[config.mk]
export PLATFORM = ihp-sg13g2
export DESIGN_NAME = latent_decoder_neuron
export DESIGN_NICKNAME = d
export VERILOG_FILES = /design/src/rtl/latent_decoder_neuron_pkg.sv /design/src/rtl/latent_decoder_neuron_fxp_mac.sv /design/src/rtl/latent_decoder_neuron.sv
export SDC_FILE = /design/constraint.sdc
export NUM_CORES = 1
export LEC_CHECK = 0
export ABC_AREA = 1
export BUFFER_PORTS_ARGS = -buffer_cell sg13g2_buf_2
export CORE_ASPECT_RATIO = 0.7
export CORE_MARGIN = 20
export CORE_UTILIZATION = 50
export CTS_CLUSTER_DIAMETER = 60
export DETAILED_ROUTE_END_ITERATION = 16
export GPL_TIMING_DRIVEN = 1
export HOLD_SLACK_MARGIN = 0.06
export PLACE_DENSITY = 0.75
export SYNTH_ARGS = -nofsm -noshare
export SYNTH_HDL_FRONTEND = slang
export SYNTH_SLANG_ARGS = --single-unit
export TNS_END_PERCENT = 100
[constraint.sdc]
create_clock -name clk -period 4.5 [get_ports clk]
set_input_delay 0.675 -clock clk [delete_from_list [all_inputs] [get_ports clk]]
set_output_delay 0.675 -clock clk [all_outputs]
set_load 0.01 [all_outputs]
[src/rtl/latent_decoder_neuron_pkg.sv]
// ---------------------------------------------------------------------------
// latent_decoder_neuron_pkg
// Shared definitions for the latent decoder neuron:
//   - default data / fraction widths and the matching Q-format saturation limits
//   - FSM state encoding (IDLE / ACCUM / BIAS / OUT)
//   - sat_round: arithmetic right shift (floor) followed by saturation
// ---------------------------------------------------------------------------
package latent_decoder_neuron_pkg;

    localparam int DATA_W_DEF = 16;
    localparam int FRAC_W_DEF = 8;

    localparam logic signed [DATA_W_DEF-1:0] SAT_MAX_DEF = 16'sh7FFF;
    localparam logic signed [DATA_W_DEF-1:0] SAT_MIN_DEF = 16'sh8000;

    typedef enum logic [1:0] {
        ST_IDLE  = 2'd0,
        ST_ACCUM = 2'd1,
        ST_BIAS  = 2'd2,
        ST_OUT   = 2'd3
    } state_t;

    // Drops frac_w fraction bits with floor rounding (arithmetic shift), then
    // clamps to the signed data_w range. The accumulator is handed in
    // sign-extended to 64 bits so the helper works for any data_w up to 31.
    function automatic logic signed [63:0] sat_round(
        input logic signed [63:0] acc,
        input int                 frac_w,
        input int                 data_w
    );
        logic signed [63:0] shifted;
        logic signed [63:0] max_v;
        logic signed [63:0] min_v;
        shifted = acc >>> frac_w;
        max_v   = (64'sd1 <<< (data_w - 1)) - 64'sd1;
        min_v   = -(64'sd1 <<< (data_w - 1));
        if (shifted > max_v) begin
            return max_v;
        end else if (shifted < min_v) begin
            return min_v;
        end else begin
            return shifted;
        end
    endfunction

endpackage

[src/rtl/latent_decoder_neuron_fxp_mac.sv]
// ---------------------------------------------------------------------------
// latent_decoder_neuron_fxp_mac
// Registered signed multiply-accumulate with synchronous clear.
// Ports:
//   clk       rising-edge clock
//   reset     synchronous active-high reset, clears the accumulator
//   clr       clear accumulator on the next edge (has priority over en)
//   en        accumulate a*b on the next edge
//   a, b      signed DATA_W operands
//   acc_next  combinational acc + a*b (lets the owner see the post-add value)
//   acc       registered accumulator
// ---------------------------------------------------------------------------
module latent_decoder_neuron_fxp_mac #(
    parameter int DATA_W = 16,
    parameter int ACC_W  = 33
) (
    input  logic                     clk,
    input  logic                     reset,
    input  logic                     clr,
    input  logic                     en,
    input  logic signed [DATA_W-1:0] a,
    input  logic signed [DATA_W-1:0] b,
    output logic signed [ACC_W-1:0]  acc_next,
    output logic signed [ACC_W-1:0]  acc
);

    logic signed [2*DATA_W-1:0] prod;
    logic signed [ACC_W-1:0]    acc_q;
    logic signed [ACC_W-1:0]    acc_d;

    always_comb begin
        prod     = a * b;
        acc_next = acc_q + ACC_W'(prod);
        acc_d    = acc_q;
        if (clr) begin
            acc_d = '0;
        end else if (en) begin
            acc_d = acc_next;
        end
    end

    always_ff @(posedge clk) begin
        if (reset) begin
            acc_q <= '0;
        end else begin
            acc_q <= acc_d;
        end
    end

    assign acc = acc_q;

endmodule

[src/rtl/latent_decoder_neuron.sv]
// ---------------------------------------------------------------------------
// latent_decoder_neuron
// One decoder neuron y = act(sum_i W[i]*z[i] + BIAS), signed fixed point,
// computed with a serial MAC (one sample per accepted handshake).
// Ports:
//   clk        rising-edge clock
//   reset      synchronous active-high reset
//   in_valid   in_data valid
//   in_ready   sample accepted this cycle when in_valid is also high
//   in_data    latent sample z[i], delivered in index order
//   out_valid  out_data valid, held until out_ready
//   out_ready  downstream accepts out_data
//   out_data   neuron output y
//   busy       high whenever the FSM is not idle
// FRAC_W must be at most DATA_W-2: the bias is scaled by multiplying it with
// 1.0 in the Q format, which has to be representable as a positive DATA_W value.
// ---------------------------------------------------------------------------
module latent_decoder_neuron
    import latent_decoder_neuron_pkg::*;
#(
    parameter int                       N_IN    = 2,
    parameter int                       DATA_W  = DATA_W_DEF,
    parameter int                       FRAC_W  = FRAC_W_DEF,
    parameter logic [N_IN*DATA_W-1:0]   WEIGHTS = {N_IN{16'sh0100}},
    parameter logic signed [DATA_W-1:0] BIAS    = 16'sh0000,
    parameter int                       ACT     = 1
) (
    input  logic              clk,
    input  logic              reset,
    input  logic              in_valid,
    output logic              in_ready,
    input  logic [DATA_W-1:0] in_data,
    output logic              out_valid,
    input  logic              out_ready,
    output logic [DATA_W-1:0] out_data,
    output logic              busy
);

    localparam int ACC_W = 2*DATA_W + $clog2(N_IN) + 1;
    localparam int IDX_W = (N_IN > 1) ? $clog2(N_IN) : 1;
    localparam logic signed [DATA_W-1:0] ONE_Q = DATA_W'(1) << FRAC_W;

    // Unpack the weight vector into an indexable table.
    logic signed [DATA_W-1:0] w_arr [0:N_IN-1];

    genvar gi;
    generate
        for (gi = 0; gi < N_IN; gi++) begin : g_w
            assign w_arr[gi] = WEIGHTS[gi*DATA_W +: DATA_W];
        end
    endgenerate

    state_t             state_q, state_d;
    logic [IDX_W-1:0]   idx_q, idx_d;
    logic               in_ready_q, in_ready_d;
    logic               out_valid_q, out_valid_d;
    logic [DATA_W-1:0]  out_data_q, out_data_d;
    logic               busy_q, busy_d;

    logic                     mac_clr;
    logic                     mac_en;
    logic signed [DATA_W-1:0] mac_a;
    logic signed [DATA_W-1:0] mac_b;
    logic signed [ACC_W-1:0]  acc_next;
    logic signed [ACC_W-1:0]  acc;

    logic                     transfer;
    logic                     last_idx;
    logic signed [DATA_W-1:0] sat_res;

    latent_decoder_neuron_fxp_mac #(
        .DATA_W (DATA_W),
        .ACC_W  (ACC_W)
    ) u_mac (
        .clk      (clk),
        .reset    (reset),
        .clr      (mac_clr),
        .en       (mac_en),
        .a        (mac_a),
        .b        (mac_b),
        .acc_next (acc_next),
        .acc      (acc)
    );

    assign transfer = in_valid & in_ready_q;
    assign last_idx = (idx_q == IDX_W'(N_IN - 1));

    always_comb begin
        state_d     = state_q;
        idx_d       = idx_q;
        out_valid_d = out_valid_q;
        out_data_d  = out_data_q;
        mac_clr     = 1'b0;
        mac_en      = 1'b0;
        mac_a       = '0;
        mac_b       = '0;
        sat_res     = DATA_W'(sat_round(64'(acc_next), FRAC_W, DATA_W));

        case (state_q)
            ST_IDLE, ST_ACCUM: begin
                if (transfer) begin
                    mac_en = 1'b1;
                    mac_a  = in_data;
                    mac_b  = w_arr[idx_q];
                    if (last_idx) begin
                        idx_d   = '0;
                        state_d = ST_BIAS;
                    end else begin
                        idx_d   = idx_q + IDX_W'(1);
                        state_d = ST_ACCUM;
                    end
                end
            end
            ST_BIAS: begin
                // BIAS * 1.0 == BIAS << FRAC_W, reusing the multiplier path.
                // The post-add value is rounded straight into the output
                // register so out_valid rises two cycles after the last sample.
                mac_en      = 1'b1;
                mac_a       = BIAS;
                mac_b       = ONE_Q;
                out_valid_d = 1'b1;
                if ((ACT == 1) && sat_res[DATA_W-1]) begin
                    out_data_d = '0;
                end else begin
                    out_data_d = sat_res;
                end
                state_d = ST_OUT;
            end
            ST_OUT: begin
                if (out_ready) begin
                    out_valid_d = 1'b0;
                    mac_clr     = 1'b1;
                    state_d     = ST_IDLE;
                end
            end
            default: begin
                state_d = ST_IDLE;
            end
        endcase

        in_ready_d = (state_d == ST_IDLE) || (state_d == ST_ACCUM);
        busy_d     = (state_d != ST_IDLE);
    end

    always_ff @(posedge clk) begin
        if (reset) begin
            state_q     <= ST_IDLE;
            idx_q       <= '0;
            in_ready_q  <= 1'b1;
            out_valid_q <= 1'b0;
            out_data_q  <= '0;
            busy_q      <= 1'b0;
        end else begin
            state_q     <= state_d;
            idx_q       <= idx_d;
            in_ready_q  <= in_ready_d;
            out_valid_q <= out_valid_d;
            out_data_q  <= out_data_d;
            busy_q      <= busy_d;
        end
    end

    assign in_ready  = in_ready_q;
    assign out_valid = out_valid_q;
    assign out_data  = out_data_q;
    assign busy      = busy_q;

endmodule

Word-level counts from Yosys, hierarchy flattened
Cells that the tools add are included.

$add $sub $neg: 2. Multiply operators: 1. Magnitude comparators: 3. Equality and inequality tests: 5. Mux-type cells: 20. Bitwise gates (word level): 2. Reductions and logical operators: 9.

Operators by type and width (count): $mux 16 (7); $add 34x32->34 (1); $mul 16x16->32 (1); $pmux 16 s2 (1); $gt 26x16->1 const B (1); $lt 26x16->1 const B (1); $mux 15 (1); $mux 2 (3); $pmux 2 s3 (1); $mux 1 (5); $eq 2x1->1 const B (2); $eq 2x2->1 const B (2); $logic_not 2->1 (2); $pmux 1 s2 (2); $reduce_and 2->1 (2); $reduce_bool 2->1 (2); $reduce_or 2->1 (2); $ge 2x2->1 const B (1); $ne 2x2->1 const B (1); $not 1->2 (1); $add 1x1->1 const B (1); $and 1x1->1 (1); $logic_or 1x1->1 (1).

Register bits: 56. Input bits: 20. Output and inout port bits: 19. Logic and storage cells: 49.

Depth between registers and ports, before layout
Gate-level depths: netlist of the first run.

Depth in word-level cells: 12. Gate-level depth with buffers: 43. Mapped depth without buffers: 42.

Modules after synthesis
Synthesis of the first run repeated with hierarchy kept, for this count alone.

Cells, all modules: 2615. Area, all modules: 28589.1 sq um.

By module, submodules not included: latent_decoder_neuron_fxp_mac (times used 1, cells an instance 2458, area each 26319.3 sq um, seq. area each 1665.6 sq um); latent_decoder_neuron (times used 1, cells an instance 157, area each 2269.8 sq um, seq. area each 1028.8 sq um).

Least setup slack after synthesis of the first run
OpenSTA, ideal clock, no wires.

Path kind: input to register. Start point: in in_valid. End point: reg out_data_q[0], in the netlist out_data[0]. Library setup time: 0.128 ns. Data arrival time: 3.278 ns. Data required time: 4.372 ns. Path slack: 1.094 ns. Stages: 40. Path buffers: 2. Path through: nand2_2 nor2b_2 buf_8 nand3_1 nand2_2 xor2_1 xor2_1 nand2_1 nand2_2 nand2_2 nand2_2 nand2_2 nand2_2 nand2_2 nand2_2 nand2_2 nand2_2 nand2_2 [... 4 more ...] nand2_2 nand2_2 nand2_2 nand2_2 nand2_2 nand3_1 nand2_2 nand3_1 nand2_2 nand3_1 nand2_2 nand2_2 nand2_2 nand3_1 a21oi_2 buf_8 nand2_2 a21oi_2.

Cells in the longest elaborated chain, start to end: 9. Elaborated cells between the ends (all ways): 12. Classes of those cells: 1 x add/sub; 1 x mul; 2 x order compare; 7 x mux; 1 x bitwise.

Ends and longest elaborated chain: start, declared (line latent_decoder_neuron.sv:30) `input logic in_valid,`; $and 1x1->1 (*) (line latent_decoder_neuron.sv:85) `assign transfer = in_valid & in_ready_q;`; $mux 16 (line latent_decoder_neuron.sv:101) `if (transfer) begin`; $pmux 16 s2 or $mux 16 (tied branches) (line latent_decoder_neuron.sv:99) `case (state_q)`; $mul 16x16->32 (*) (line latent_decoder_neuron_fxp_mac.sv:32) `prod = a * b;`; $add 34x32->34 (*) (line latent_decoder_neuron_fxp_mac.sv:33) `acc_next = acc_q + ACC_W'(prod);`; $lt 26x16->1 (line latent_decoder_neuron_pkg.sv:39) `end else if (shifted < min_v) begin`; $mux 16 (line latent_decoder_neuron_pkg.sv:39); $mux 16 (*) (line latent_decoder_neuron_pkg.sv:37) `if (shifted > max_v) begin`; $mux 15 (*) (line latent_decoder_neuron.sv:122) `if ((ACT == 1) && sat_res[DATA_W-1]) begin`; end signal, assigned (line latent_decoder_neuron.sv:158) `out_data_q <= out_data_d;`; end, declared (line latent_decoder_neuron.sv:57) `logic [DATA_W-1:0] out_data_q, out_data_d;`.

Every way passes the cells marked *; elsewhere a longest branch is shown, timed or not. A chain may end at the register's enable or synchronous reset.

Final worst setup path of the first run
Start point: in in_valid. End point: reg out_data_q[9], in the netlist out_data[9].

Same word-level chain as after synthesis.

==> flow_summary.html, run 1 <==
<table>
<tr><th>Metric</th><th>Value</th></tr>
<tr><th colspan="2">Status</th></tr>
<tr><td>Result of the run</td><td>finished, final reports clean</td></tr>
<tr><th colspan="2">STA</th></tr>
<tr><td>Endpoints failing setup</td><td>0</td></tr>
<tr><td>Min Tclk post-route</td><td>around 3.9 ns</td></tr>
<tr><td>Maximum achievable frequency</td><td>254 MHz</td></tr>
<tr><td>Number of max-slew violations in the final report</td><td>0</td></tr>
<tr><td>Actual transition at the worst max-transition pin</td><td>between 0.2 and 0.3 ns</td></tr>
<tr><td>Clock skew after layout</td><td>0.00760 ns</td></tr>
<tr><td>Setup repair after global routing missed its margin</td><td>no</td></tr>
<tr><td>Worst max-slew margin expressed relative to the limit</td><td>88.6%</td></tr>
<tr><td>Max-fanout violation count</td><td>0</td></tr>
<tr><td>Total Negative Setup Slacks</td><td>0 ns</td></tr>
<tr><td>Hold Fails Final Rpt</td><td>0</td></tr>
<tr><td>Final clock period utilization by the worst path</td><td>87.7%</td></tr>
<tr><td>Worst hold slack after final layout</td><td>a little over 0.3 ns</td></tr>
<tr><th colspan="2">Clock network</th></tr>
<tr><td>Clock input transition at the sequential cells of the worst setup and hold paths</td><td>0.05 ns</td></tr>
<tr><td>Cts hold-fix bufs</td><td>0</td></tr>
<tr><td>Largest buffer count on any clock path</td><td>2</td></tr>
<tr><td>Total CTS buffers</td><td>9</td></tr>
<tr><td>Htree depth</td><td>3</td></tr>
<tr><td>Clock tree root buffer cell</td><td>sg13g2_buf_4</td></tr>
<tr><td>CTS tree</td><td>done</td></tr>
<tr><td># Post-CTS Setup Buffers</td><td>0</td></tr>
<tr><td>Count of instances resized after the clock tree is built</td><td>0</td></tr>
<tr><td>Latest clock arrival within the worst-skew pair</td><td>0.23 ns</td></tr>
<tr><td>Clk sinks</td><td>47</td></tr>
<tr><th colspan="2">Min path</th></tr>
<tr><td>Worst hold path stage count</td><td>2</td></tr>
<tr><td>Hold/Removal Path Class</td><td>register to register</td></tr>
<tr><th colspan="2">Drt</th></tr>
<tr><td># DRC</td><td>0</td></tr>
<tr><td>Metal2 Wirelength</td><td>slightly above 5 mm</td></tr>
<tr><td>Number of search-and-repair iterations in the first detailed-routing pass</td><td>4</td></tr>
<tr><td>Via count</td><td>between 2000 and 3000</td></tr>
<tr><td>Post-route antenna net violation count</td><td>0</td></tr>
<tr><td>Highest metal layer used by the detailed router</td><td>Metal5</td></tr>
<tr><td>First-iteration detailed-routing DRC count</td><td>113</td></tr>
<tr><td>Detailed-routed wire length on Metal4</td><td>about 130 um</td></tr>
<tr><td>Metal3 layer wire length in the routed design</td><td>~4.8 mm</td></tr>
<tr><td>Drt via density</td><td>a little over 5</td></tr>
<tr><td>DRT Wirelength</td><td>a little over 10 mm</td></tr>
<tr><td>Drt wl/cell</td><td>between 15 and 20 um</td></tr>
<tr><th colspan="2">Logic synthesis</th></tr>
<tr><td>Warnings, synthesis</td><td>1</td></tr>
<tr><td>Netlist cell types</td><td>26</td></tr>
<tr><td>Yosys reg bits</td><td>47</td></tr>
<tr><td>Post-Syn Instances</td><td>between 400 and 500</td></tr>
<tr><td>Post-synthesis sequential area ratio</td><td>between 30 and 40%</td></tr>
<tr><td>Total standard cell area after synthesis</td><td>between 0.005 and 0.006 mm^2</td></tr>
<tr><td>Mean Syn Cell Area</td><td>about 13 um^2</td></tr>
<tr><th colspan="2">Placed design</th></tr>
<tr><td>Routability Congestion</td><td>0.488</td></tr>
<tr><td>IO buf count</td><td>37</td></tr>
<tr><td>Final HPWL from detailed placement</td><td>about 8.3 mm</td></tr>
<tr><td>Inst Count DP</td><td>approximately 530</td></tr>
<tr><th colspan="2">Die</th></tr>
<tr><td>Horizontal die dimension</td><td>around 170 um</td></tr>
<tr><td>Total Die Area</td><td>between 0.02 and 0.025 mm^2</td></tr>
<tr><td>Standard-cell row count</td><td>23</td></tr>
<tr><td>Initial core utilization</td><td>a little over half</td></tr>
<tr><td>Die Height</td><td>between 100 and 150 um</td></tr>
<tr><td>Core box area</td><td>0.0113 mm^2</td></tr>
<tr><td>Number of tap instances</td><td>0</td></tr>
<tr><td>Boundary pin count</td><td>39</td></tr>
<tr><th colspan="2">Worst setup path</th></tr>
<tr><td>Count of buffer and inverter cells on the critical path</td><td>3</td></tr>
<tr><td>Setup slack of the worst register-to-register path</td><td>about 0.81 ns</td></tr>
<tr><td>Class of the most critical setup path</td><td>primary input to register</td></tr>
<tr><td>Critical Path Sink Type</td><td>register</td></tr>
<tr><td>Type of element launching the critical path</td><td>primary input</td></tr>
<tr><td>WP data arrival</td><td>around 4.1 ns</td></tr>
<tr><td>CP top delay family</td><td>simple AND/OR/NAND/NOR gates</td></tr>
<tr><td>Delay of the slowest critical-path stage</td><td>between 0.2 and 0.3 ns</td></tr>
<tr><td>Critical path's slowest cell</td><td>sg13g2_buf_1</td></tr>
<tr><td>Critical path fanouts, max</td><td>8</td></tr>
<tr><td>Critical path depth</td><td>43</td></tr>
<tr><td>Required time of the critical path</td><td>4.61 ns</td></tr>
<tr><td>R2R cell count</td><td>42</td></tr>
<tr><td>Crit-path most repeated cell</td><td>sg13g2_nand2_2</td></tr>
<tr><th colspan="2">Power</th></tr>
<tr><td>Total power density per cell area</td><td>around 170 mW/mm^2</td></tr>
<tr><td>Total power</td><td>1110 uW</td></tr>
<tr><td>Peak supply drop</td><td>around 2000 uV</td></tr>
<tr><td>Static Leak</td><td>between 0.3 and 0.4 uW</td></tr>
<tr><th colspan="2">Global route</th></tr>
<tr><td>Total congestion overflow after global routing</td><td>0</td></tr>
<tr><td>GRT Overall Usage</td><td>6.40%</td></tr>
<tr><td>Global-route wire length before repair</td><td>about 16 mm</td></tr>
<tr><td>Vias in the first global route</td><td>between 2000 and 3000</td></tr>
<tr><td>Number of antenna violations at the first check in global routing</td><td>0</td></tr>
<tr><td>Pin count of the biggest net entering global routing</td><td>9</td></tr>
<tr><th colspan="2">Final layout</th></tr>
<tr><td>Share of final-layout standard cells stronger than drive strength 1</td><td>18.4%</td></tr>
<tr><td>Ant. Diodes</td><td>0</td></tr>
<tr><td>Post-route non-filler standard cell count</td><td>~540</td></tr>
<tr><td>Area growth from synthesis to layout</td><td>13.0%</td></tr>
<tr><td>Total number of nets in the final design</td><td>between 500 and 600</td></tr>
<tr><td>Fin util</td><td>approximately 60%</td></tr>
<tr><th colspan="2">Job</th></tr>
<tr><td>Max-Cap Viols</td><td>0</td></tr>
</table>
placed cells by master, fill, tap and decap left out:
cell,Yosys,final
sg13g2_a21oi_1,13,13
sg13g2_buf_2,1,37
sg13g2_nand2b_1,12,12
sg13g2_buf_1,8,14
sg13g2_inv_4,1,1
sg13g2_xor2_1,16,16
sg13g2_and3_1,1,1
sg13g2_nor3_1,16,16
sg13g2_dfrbpq_1,47,47
sg13g2_nor2b_1,7,7
sg13g2_buf_4,0,9
sg13g2_nor2_2,1,1
sg13g2_and2_1,9,9
sg13g2_nand3_1,28,28
sg13g2_a21oi_2,11,11
sg13g2_a22oi_1,4,4
sg13g2_inv_1,51,52
sg13g2_nand3b_1,3,3
sg13g2_tiehi,1,47
sg13g2_tielo,1,1
sg13g2_o21ai_1,15,15
sg13g2_nand2_1,75,75
sg13g2_nand2_2,39,39
sg13g2_nor2b_2,1,1
sg13g2_xnor2_1,32,32
sg13g2_nor2_1,47,47
metal layers:
metal / track usage (%) / vias up
Metal5: 0 / -
Metal4: 0 / 2
Metal3: 11.2 / 22
Metal2: 14.7 / 1192
Metal1: - / 1551
state kept, by name, indices dropped and copies added (netlist names):
signal / count
idx_q: 1
out_data: 15
in_ready: 1
u_mac.acc: 26
out_valid: 1
state_q: 2
busy: 1
Yosys cell counts:
library cell / count / share of area, %
sg13g2_inv_4: 1 / 0.18
sg13g2_nor2b_1: 7 / 1.1
sg13g2_a21oi_2: 11 / 2.7
sg13g2_xnor2_1: 32 / 7.8
sg13g2_tielo: 1 / 0.12
sg13g2_a22oi_1: 4 / 0.73
sg13g2_and3_1: 1 / 0.21
sg13g2_nand3_1: 28 / 4.3
sg13g2_dfrbpq_1: 47 / 39
sg13g2_nand2_2: 39 / 7.2
sg13g2_nor2_1: 47 / 5.7
sg13g2_and2_1: 9 / 1.4
sg13g2_a21oi_1: 13 / 2.0
sg13g2_buf_2: 1 / 0.15
sg13g2_tiehi: 1 / 0.12
sg13g2_buf_1: 8 / 0.98
sg13g2_o21ai_1: 15 / 2.3
sg13g2_nand2b_1: 12 / 1.8
sg13g2_nor2_2: 1 / 0.18
sg13g2_nor2b_2: 1 / 0.21
sg13g2_buf_8: 3 / 1.2
sg13g2_inv_1: 51 / 4.7
sg13g2_nand3b_1: 3 / 0.64
sg13g2_nor3_1: 16 / 2.4
sg13g2_xor2_1: 16 / 3.9
sg13g2_nand2_1: 75 / 9.2
power by group:
part           switching [uW]  internal (uW)  total (uW)
clock                    95.8           74.4         170
sequential               21.3            636         657
combinational             175            110         285
layout make-up:
cell class,instances,area [um^2]
Fill cell,653,4560
Multi-Input combinational cell,330,3190
Sequential cell,47,2300
Timing Repair Buffer,51,437
Tie cell,48,348
Inverter,52,288
Clock buffer,9,131
Clock inverter,1,5.44
worst register-to-register path: cells and delay by family (launching register included):
kind / cells / stage delay, ns
buffers and inverters: 3 / 0.49
DFF: 1 / 0.22
AOI/OAI and AO/OA: 3 / 0.40
and+or+nand+nor: 36 / 2.47
path summary, 6_finish.rpt:
| path | from | to |
|---|---|---|
| max | in_valid | out_data[9] |
| min | out_data[4] | out_data[4] |
| max reg2reg | state_q[1] | out_data[9] |
| min reg2reg | out_data[4] | out_data[4] |
per-stage QoR:
stage / setup WS, ns / instance area (um^2)
3_5_place_dp: 0.322 / 6570
6_report: 0.555 / 6700
4_1_cts: 0.566 / 6700
5_1_grt: 0.197 / 6700
2_1_floorplan: 1.09 / 6270
3_3_place_gp: 0.472 / 6570
cell families after synthesis:
family	Yosys count	synth area share, %
AOI/OAI and AO/OA	43	7.70
buffers and inverters	64	7.18
DFF	47	38.8
xor gates and xnor gates	48	11.7
other	2	0.245
and+or+nand+nor	239	34.3
No activity file was read; power rests on OpenSTA's default activity.
==> run 2: changes to the inputs <==
==> constraint.sdc (replaced) <==
create_clock -name clk -period 4.26 [get_ports clk]
set_input_delay 0.639 -clock clk [delete_from_list [all_inputs] [get_ports clk]]
set_output_delay 0.639 -clock clk [all_outputs]
set_load 0.01 [all_outputs]
==> flow_summary.html, run 2 (synthesis results as in run 1) <==
<table>
<tr><th>Metric</th><th>Value</th></tr>
<tr><th colspan="2">Status</th></tr>
<tr><td>Result of the run</td><td>finished, final reports clean</td></tr>
<tr><th colspan="2">Clock network</th></tr>
<tr><td>Clock input transition at the sequential cells of the worst setup and hold paths</td><td>around 0.040 ns</td></tr>
<tr><td>Total CTS buffers</td><td>9</td></tr>
<tr><td>Latest clock arrival within the worst-skew pair</td><td>~0.23 ns</td></tr>
<tr><td>Clk sinks</td><td>47</td></tr>
<tr><td>Cts hold-fix bufs</td><td>0</td></tr>
<tr><td>Largest buffer count on any clock path</td><td>2</td></tr>
<tr><td>Clock tree root buffer cell</td><td>sg13g2_buf_4</td></tr>
<tr><td>Htree depth</td><td>3</td></tr>
<tr><td>CTS tree</td><td>done</td></tr>
<tr><td>Count of instances resized after the clock tree is built</td><td>0</td></tr>
<tr><td># Post-CTS Setup Buffers</td><td>0</td></tr>
<tr><th colspan="2">Global route</th></tr>
<tr><td>GRT Overall Usage</td><td>between 6 and 7%</td></tr>
<tr><td>Total congestion overflow after global routing</td><td>0</td></tr>
<tr><td>Vias in the first global route</td><td>2902</td></tr>
<tr><td>Global-route wire length before repair</td><td>16.4 mm</td></tr>
<tr><td>Number of antenna violations at the first check in global routing</td><td>0</td></tr>
<tr><td>Pin count of the biggest net entering global routing</td><td>9</td></tr>
<tr><th colspan="2">Drt</th></tr>
<tr><td>DRT Wirelength</td><td>approximately 10 mm</td></tr>
<tr><td>First-iteration detailed-routing DRC count</td><td>around 140</td></tr>
<tr><td>Post-route antenna net violation count</td><td>0</td></tr>
<tr><td>Drt wl/cell</td><td>~19 um</td></tr>
<tr><td># DRC</td><td>0</td></tr>
<tr><td>Via count</td><td>around 2800</td></tr>
<tr><td>Number of search-and-repair iterations in the first detailed-routing pass</td><td>4</td></tr>
<tr><td>Drt via density</td><td>about 5.2</td></tr>
<tr><th colspan="2">Job</th></tr>
<tr><td>Max-Cap Viols</td><td>0</td></tr>
<tr><th colspan="2">Worst setup path</th></tr>
<tr><td>Critical path fanouts, max</td><td>8</td></tr>
<tr><td>Crit Reg-Reg Startpoint</td><td>state_q[1]</td></tr>
<tr><td>CP Launch Point</td><td>in_valid</td></tr>
<tr><td>WP data arrival</td><td>approximately 4.0 ns</td></tr>
<tr><td>Class of the most critical setup path</td><td>primary input to register</td></tr>
<tr><td>Critical path destination</td><td>out_data[2]</td></tr>
<tr><td>Type of element launching the critical path</td><td>primary input</td></tr>
<tr><td>Critical Path Sink Type</td><td>register</td></tr>
<tr><td>Critical R2R Capture</td><td>out_data[2]</td></tr>
<tr><td>Required time of the critical path</td><td>around 4.4 ns</td></tr>
<tr><td>R2R cell count</td><td>42</td></tr>
<tr><td>Delay of the slowest critical-path stage</td><td>0.20 ns</td></tr>
<tr><td>Critical path's slowest cell</td><td>sg13g2_buf_1</td></tr>
<tr><td>Setup slack of the worst register-to-register path</td><td>roughly 0.60 ns</td></tr>
<tr><td>Crit-path most repeated cell</td><td>sg13g2_nand2_2</td></tr>
<tr><th colspan="2">Die</th></tr>
<tr><td>Total Die Area</td><td>0.0223 mm^2</td></tr>
<tr><td>Standard-cell row count</td><td>23</td></tr>
<tr><td>Number of tap instances</td><td>0</td></tr>
<tr><td>Core box area</td><td>~0.011 mm^2</td></tr>
<tr><td>Horizontal die dimension</td><td>170 um</td></tr>
<tr><td>Initial core utilization</td><td>between 50 and 60%</td></tr>
<tr><td>Boundary pin count</td><td>39</td></tr>
<tr><td>Die Height</td><td>approximately 130 um</td></tr>
<tr><th colspan="2">Final layout</th></tr>
<tr><td>Post-route non-filler standard cell count</td><td>about 540</td></tr>
<tr><td>Total number of nets in the final design</td><td>560</td></tr>
<tr><td>Number of flip-flops in the largest register</td><td>26</td></tr>
<tr><td>Area growth from synthesis to layout</td><td>13.1%</td></tr>
<tr><td>Most common library cell in the layout ignoring fill and taps</td><td>sg13g2_nand2_1</td></tr>
<tr><td>Commonest cells after routing, fill and taps aside</td><td>75 x sg13g2_nand2_1, 52 x sg13g2_inv_1, 47 x sg13g2_nor2_1, 47 x sg13g2_dfrbpq_1, 47 x sg13g2_tiehi</td></tr>
<tr><td>Fin util</td><td>about 60%</td></tr>
<tr><td>Ant. Diodes</td><td>0</td></tr>
<tr><td>Share of final-layout standard cells stronger than drive strength 1</td><td>~19%</td></tr>
<tr><th colspan="2">STA</th></tr>
<tr><td>Setup repair after global routing missed its margin</td><td>no</td></tr>
<tr><td>Hold Fails Final Rpt</td><td>0</td></tr>
<tr><td>Maximum achievable frequency</td><td>about 260 MHz</td></tr>
<tr><td>Clock skew after layout</td><td>slightly below 0.009 ns</td></tr>
<tr><td>Actual transition at the worst max-transition pin</td><td>~0.4 ns</td></tr>
<tr><td>Min Tclk post-route</td><td>~4 ns</td></tr>
<tr><td>Final clock period utilization by the worst path</td><td>just over 90%</td></tr>
<tr><td>Total Negative Setup Slacks</td><td>0 ns</td></tr>
<tr><td>Endpoints failing setup</td><td>0</td></tr>
<tr><td>Worst max-slew margin expressed relative to the limit</td><td>84.0%</td></tr>
<tr><td>Worst hold slack after final layout</td><td>around 0.3 ns</td></tr>
<tr><td>Max-fanout violation count</td><td>0</td></tr>
<tr><td>Number of max-slew violations in the final report</td><td>0</td></tr>
<tr><th colspan="2">Power</th></tr>
<tr><td>Total power density per cell area</td><td>around 180 mW/mm^2</td></tr>
<tr><td>Static Leak</td><td>0.309 uW</td></tr>
<tr><td>Peak supply drop</td><td>approximately 2000 uV</td></tr>
<tr><td>Total power</td><td>approximately 1200 uW</td></tr>
<tr><th colspan="2">Placed design</th></tr>
<tr><td>Routability Congestion</td><td>0.487</td></tr>
<tr><td>Final HPWL from detailed placement</td><td>8.32 mm</td></tr>
<tr><td>IO buf count</td><td>37</td></tr>
<tr><td>Inst Count DP</td><td>between 500 and 600</td></tr>
<tr><th colspan="2">Min path</th></tr>
<tr><td>Hold/Removal Path Class</td><td>register to register</td></tr>
</table>
==> run 2: how the worst min path moves through the flow <==
stage / start / end / cells past startpoint
after global routing: out_data[6] / out_data[6] / 2
after detailed placement: out_valid / out_valid / 2
final: out_valid / out_valid / 2
after CTS: out_valid / out_valid / 2
after floorplan: out_valid / out_valid / 2
after global placement: out_valid / out_valid / 2
==> run 2: area by class of cell <==
cell class | count | area (um^2)
clock buffer | 9 | 131
clock inverter | 1 | 5.44
fill | 653 | 4550
inverter | 52 | 288
multi-input combinational | 330 | 3190
sequential | 47 | 2300
tie | 48 | 348
timing repair buffer | 52 | 446
==> run 2: stage by stage <==
step	worst slack (ns)	area, um^2
floorplan	0.890	6270
global placement	0.352	6580
detailed placement	0.210	6580
CTS	0.378	6710
global route	0.0109	6710
finish	0.364	6710
==> run 2: per-layer routing <==
layer   share of wire, %  global-route usage [%]  wire, um  vias to the layer above
Metal1                 -                       -         -                     1557
Metal2                53                    14.6      5400                     1234
Metal3                46                    11.0      4760                       30
Metal4              0.95                       0        98                        2
Metal5             0.068                       0         7                        -
==> run 2: critical path: cells and delay by family <==
kind	cells	cell delay [ns]
simple gates	35	2.26
compound gates	1	0.06
buf+inv	4	0.59
xor+xnor	3	0.44
==> run 2: power by group <==
group          internal, uW  switching (uW)  total, uW
logic                   117             186        303
registers               672            23.3        695
clock network          78.5            99.6        178
==> run 3: changes to the inputs <==
--- a/config.mk
+++ b/config.mk
@@ -15,6 +15,8 @@
 export GPL_TIMING_DRIVEN = 1
 export HOLD_SLACK_MARGIN = 0.06
 export PLACE_DENSITY = 0.75
+export RECOVER_POWER = 100
+export SKIP_LAST_GASP = 1
 export SYNTH_ARGS = -nofsm -noshare
 export SYNTH_HDL_FRONTEND = slang
 export SYNTH_SLANG_ARGS = --single-unit
==> flow_summary.html, run 3 (synthesis results as in run 1) <==
<table>
<tr><th>Metric</th><th>Value</th></tr>
<tr><th colspan="2">Status</th></tr>
<tr><td>Result of the run</td><td>finished, final reports clean</td></tr>
<tr><th colspan="2">STA</th></tr>
<tr><td>Endpoints failing setup</td><td>0</td></tr>
<tr><td>Final worst setup slack</td><td>0.372 ns</td></tr>
<tr><td>Maximum achievable frequency</td><td>~260 MHz</td></tr>
<tr><td>Number of max-slew violations in the final report</td><td>0</td></tr>
<tr><td>Final clock period utilization by the worst path</td><td>just over 90%</td></tr>
<tr><td>Setup repair after global routing missed its margin</td><td>no</td></tr>
<tr><td>Min Tclk post-route</td><td>3.89 ns</td></tr>
<tr><td>Total Negative Setup Slacks</td><td>0 ns</td></tr>
<tr><td>Hold Fails Final Rpt</td><td>0</td></tr>
<tr><td>Actual transition at the worst max-transition pin</td><td>around 0.40 ns</td></tr>
<tr><td>Worst max-slew margin expressed relative to the limit</td><td>between 80% and 90%</td></tr>
<tr><td>Clock skew after layout</td><td>between 0.009 and 0.01 ns</td></tr>
<tr><td>Max-fanout violation count</td><td>0</td></tr>
<tr><th colspan="2">Clock network</th></tr>
<tr><td>Cts hold-fix bufs</td><td>0</td></tr>
<tr><td>CTS tree</td><td>done</td></tr>
<tr><td>Htree depth</td><td>3</td></tr>
<tr><td>Largest buffer count on any clock path</td><td>2</td></tr>
<tr><td>Clock input transition at the sequential cells of the worst setup and hold paths</td><td>~0.04 ns</td></tr>
<tr><td># Post-CTS Setup Buffers</td><td>0</td></tr>
<tr><td>Clock tree root buffer cell</td><td>sg13g2_buf_4</td></tr>
<tr><td>Total CTS buffers</td><td>9</td></tr>
<tr><td>Clk sinks</td><td>47</td></tr>
<tr><td>Count of instances resized after the clock tree is built</td><td>0</td></tr>
<tr><td>Latest clock arrival within the worst-skew pair</td><td>approximately 0.23 ns</td></tr>
<tr><th colspan="2">Die</th></tr>
<tr><td>Boundary pin count</td><td>39</td></tr>
<tr><td>Standard-cell row count</td><td>23</td></tr>
<tr><td>Total Die Area</td><td>0.0223 mm^2</td></tr>
<tr><td>Initial core utilization</td><td>a little over half</td></tr>
<tr><td>Core box area</td><td>0.0113 mm^2</td></tr>
<tr><td>Number of tap instances</td><td>0</td></tr>
<tr><td>Horizontal die dimension</td><td>roughly 170 um</td></tr>
<tr><td>Die Height</td><td>131 um</td></tr>
<tr><th colspan="2">Power</th></tr>
<tr><td>Total power density per cell area</td><td>between 150 and 200 mW/mm^2</td></tr>
<tr><td>Logic gate share of total power</td><td>around a quarter</td></tr>
<tr><td>Internal power</td><td>863 uW</td></tr>
<tr><td>Total power</td><td>about 1200 uW</td></tr>
<tr><td>Clock share of power</td><td>15.2%</td></tr>
<tr><td>Power share of the sequential group</td><td>about three fifths</td></tr>
<tr><td>Peak supply drop</td><td>roughly 1500 uV</td></tr>
<tr><td>Static Leak</td><td>slightly above 0.3 uW</td></tr>
<tr><td>Switching power</td><td>between 300 and 400 uW</td></tr>
<tr><td>Sw Share</td><td>26.2%</td></tr>
<tr><th colspan="2">Worst setup path</th></tr>
<tr><td>Critical path fanouts, max</td><td>8</td></tr>
<tr><td>Delay of the slowest critical-path stage</td><td>around 0.20 ns</td></tr>
<tr><td>CP top delay family</td><td>simple AND/OR/NAND/NOR gates</td></tr>
<tr><td>Critical path's slowest cell</td><td>sg13g2_xor2_1</td></tr>
<tr><td>R2R cell count</td><td>42</td></tr>
<tr><td>WP data arrival</td><td>about 4 ns</td></tr>
<tr><td>Critical Path Sink Type</td><td>register</td></tr>
<tr><td>Class of the most critical setup path</td><td>primary input to register</td></tr>
<tr><td>Crit-path most repeated cell</td><td>sg13g2_nand2_2</td></tr>
<tr><td>Count of buffer and inverter cells on the critical path</td><td>4</td></tr>
<tr><td>Type of element launching the critical path</td><td>primary input</td></tr>
<tr><td>Critical path depth</td><td>43</td></tr>
<tr><td>Required time of the critical path</td><td>around 4.4 ns</td></tr>
<tr><th colspan="2">Global route</th></tr>
<tr><td>Global-route wire length before repair</td><td>16.4 mm</td></tr>
<tr><td>Pin count of the biggest net entering global routing</td><td>9</td></tr>
<tr><td>Number of antenna violations at the first check in global routing</td><td>0</td></tr>
<tr><td>GRT Overall Usage</td><td>6.31%</td></tr>
<tr><td>Total congestion overflow after global routing</td><td>0</td></tr>
<tr><td>Vias in the first global route</td><td>roughly 2900</td></tr>
<tr><th colspan="2">Job</th></tr>
<tr><td>Max-Cap Viols</td><td>0</td></tr>
<tr><th colspan="2">Drt</th></tr>
<tr><td>DRT Wirelength</td><td>10.3 mm</td></tr>
<tr><td>Number of search-and-repair iterations in the first detailed-routing pass</td><td>4</td></tr>
<tr><td>Drt via density</td><td>between 5 and 6</td></tr>
<tr><td>Post-route antenna net violation count</td><td>0</td></tr>
<tr><td>Via count</td><td>~2800</td></tr>
<tr><td># DRC</td><td>0</td></tr>
<tr><td>First-iteration detailed-routing DRC count</td><td>116</td></tr>
<tr><td>Drt wl/cell</td><td>19.0 um</td></tr>
<tr><th colspan="2">Placed design</th></tr>
<tr><td>Final HPWL from detailed placement</td><td>8.32 mm</td></tr>
<tr><td>Routability Congestion</td><td>0.487</td></tr>
<tr><td>Pre-CTS setup slack</td><td>roughly 0.21 ns</td></tr>
<tr><td>IO buf count</td><td>37</td></tr>
<tr><th colspan="2">Final layout</th></tr>
<tr><td>Commonest cells after routing, fill and taps aside</td><td>85 x sg13g2_nand2_1, 52 x sg13g2_inv_1, 47 x sg13g2_nor2_1, 47 x sg13g2_dfrbpq_1, 47 x sg13g2_tiehi</td></tr>
<tr><td>Filler Cells Inserted</td><td>roughly 670</td></tr>
<tr><td>Storage cell area</td><td>roughly 0.0023 mm^2</td></tr>
<tr><td>Number of flip-flops in the largest register</td><td>26</td></tr>
<tr><td>Total number of nets in the final design</td><td>between 500 and 600</td></tr>
<tr><td>Share of final-layout standard cells stronger than drive strength 1</td><td>a little over an eighth</td></tr>
<tr><td>Ant. Diodes</td><td>0</td></tr>
<tr><td>Area growth from synthesis to layout</td><td>11.9%</td></tr>
<tr><td>Most common library cell in the layout ignoring fill and taps</td><td>sg13g2_nand2_1</td></tr>
<tr><td>Total area of multi-input combinational cells</td><td>0.00315 mm^2</td></tr>
<tr><th colspan="2">Min path</th></tr>
<tr><td>Worst hold path stage count</td><td>2</td></tr>
<tr><td>Hold/Removal Path Class</td><td>register to register</td></tr>
</table>
## run 3: final timing paths
kind | from | endpoint | slack (ns)
max reg2reg | state_q[1] | out_data[2] | 0.60
max | in_valid | out_data[2] | 0.37
min reg2reg | out_valid | out_valid | 0.30
min | out_valid | out_valid | 0.30
## run 3: final cells by class
class	instances	share of cell area [%]
clock buffer	9	1.97
tie	48	5.25
timing repair buffer	52	6.23
multi-input combinational	330	47.4
clock inverter	1	0.0820
inverter	52	4.35
sequential	47	34.7
## run 3: worst reg2reg max path: cells and delay by family, from the launching register on
kind / cells / stage delay (ns)
simple gates: 34 / 2.22
buf+inv: 4 / 0.58
xor+xnor: 3 / 0.45
flops: 1 / 0.22
compound gates: 1 / 0.06
## run 3: routing by layer
metal   vias to the layer above  routed length [um]  global-route usage, %
Metal1                     1557                   -                      -
Metal2                     1239                5390                   14.6
Metal3                       28                4760                   11.0
Metal4                        0                 105                      0
Metal5                        -                   0                      0
## run 3: stage by stage
step	hold slack, ns	utilization (%)	cell area (um^2)	std cells
finish	0.297	58.9	6640	539
detailed placement	0.287	58.4	6580	529
global route	0.322	58.9	6640	539
floorplan	0.295	-	6270	489
CTS	0.300	59.6	6710	539
global placement	0.281	58.4	6580	529
## run 3: power by group through the flow
stage / logic (uW) / clock network, uW / registers, uW
after global placement: 293 / 0 / 702
after floorplan: 236 / 0 / 699
after detailed placement: 300 / 0 / 704
after CTS: 302 / 186 / 695
after global routing: 330 / 199 / 699
final: 296 / 178 / 695
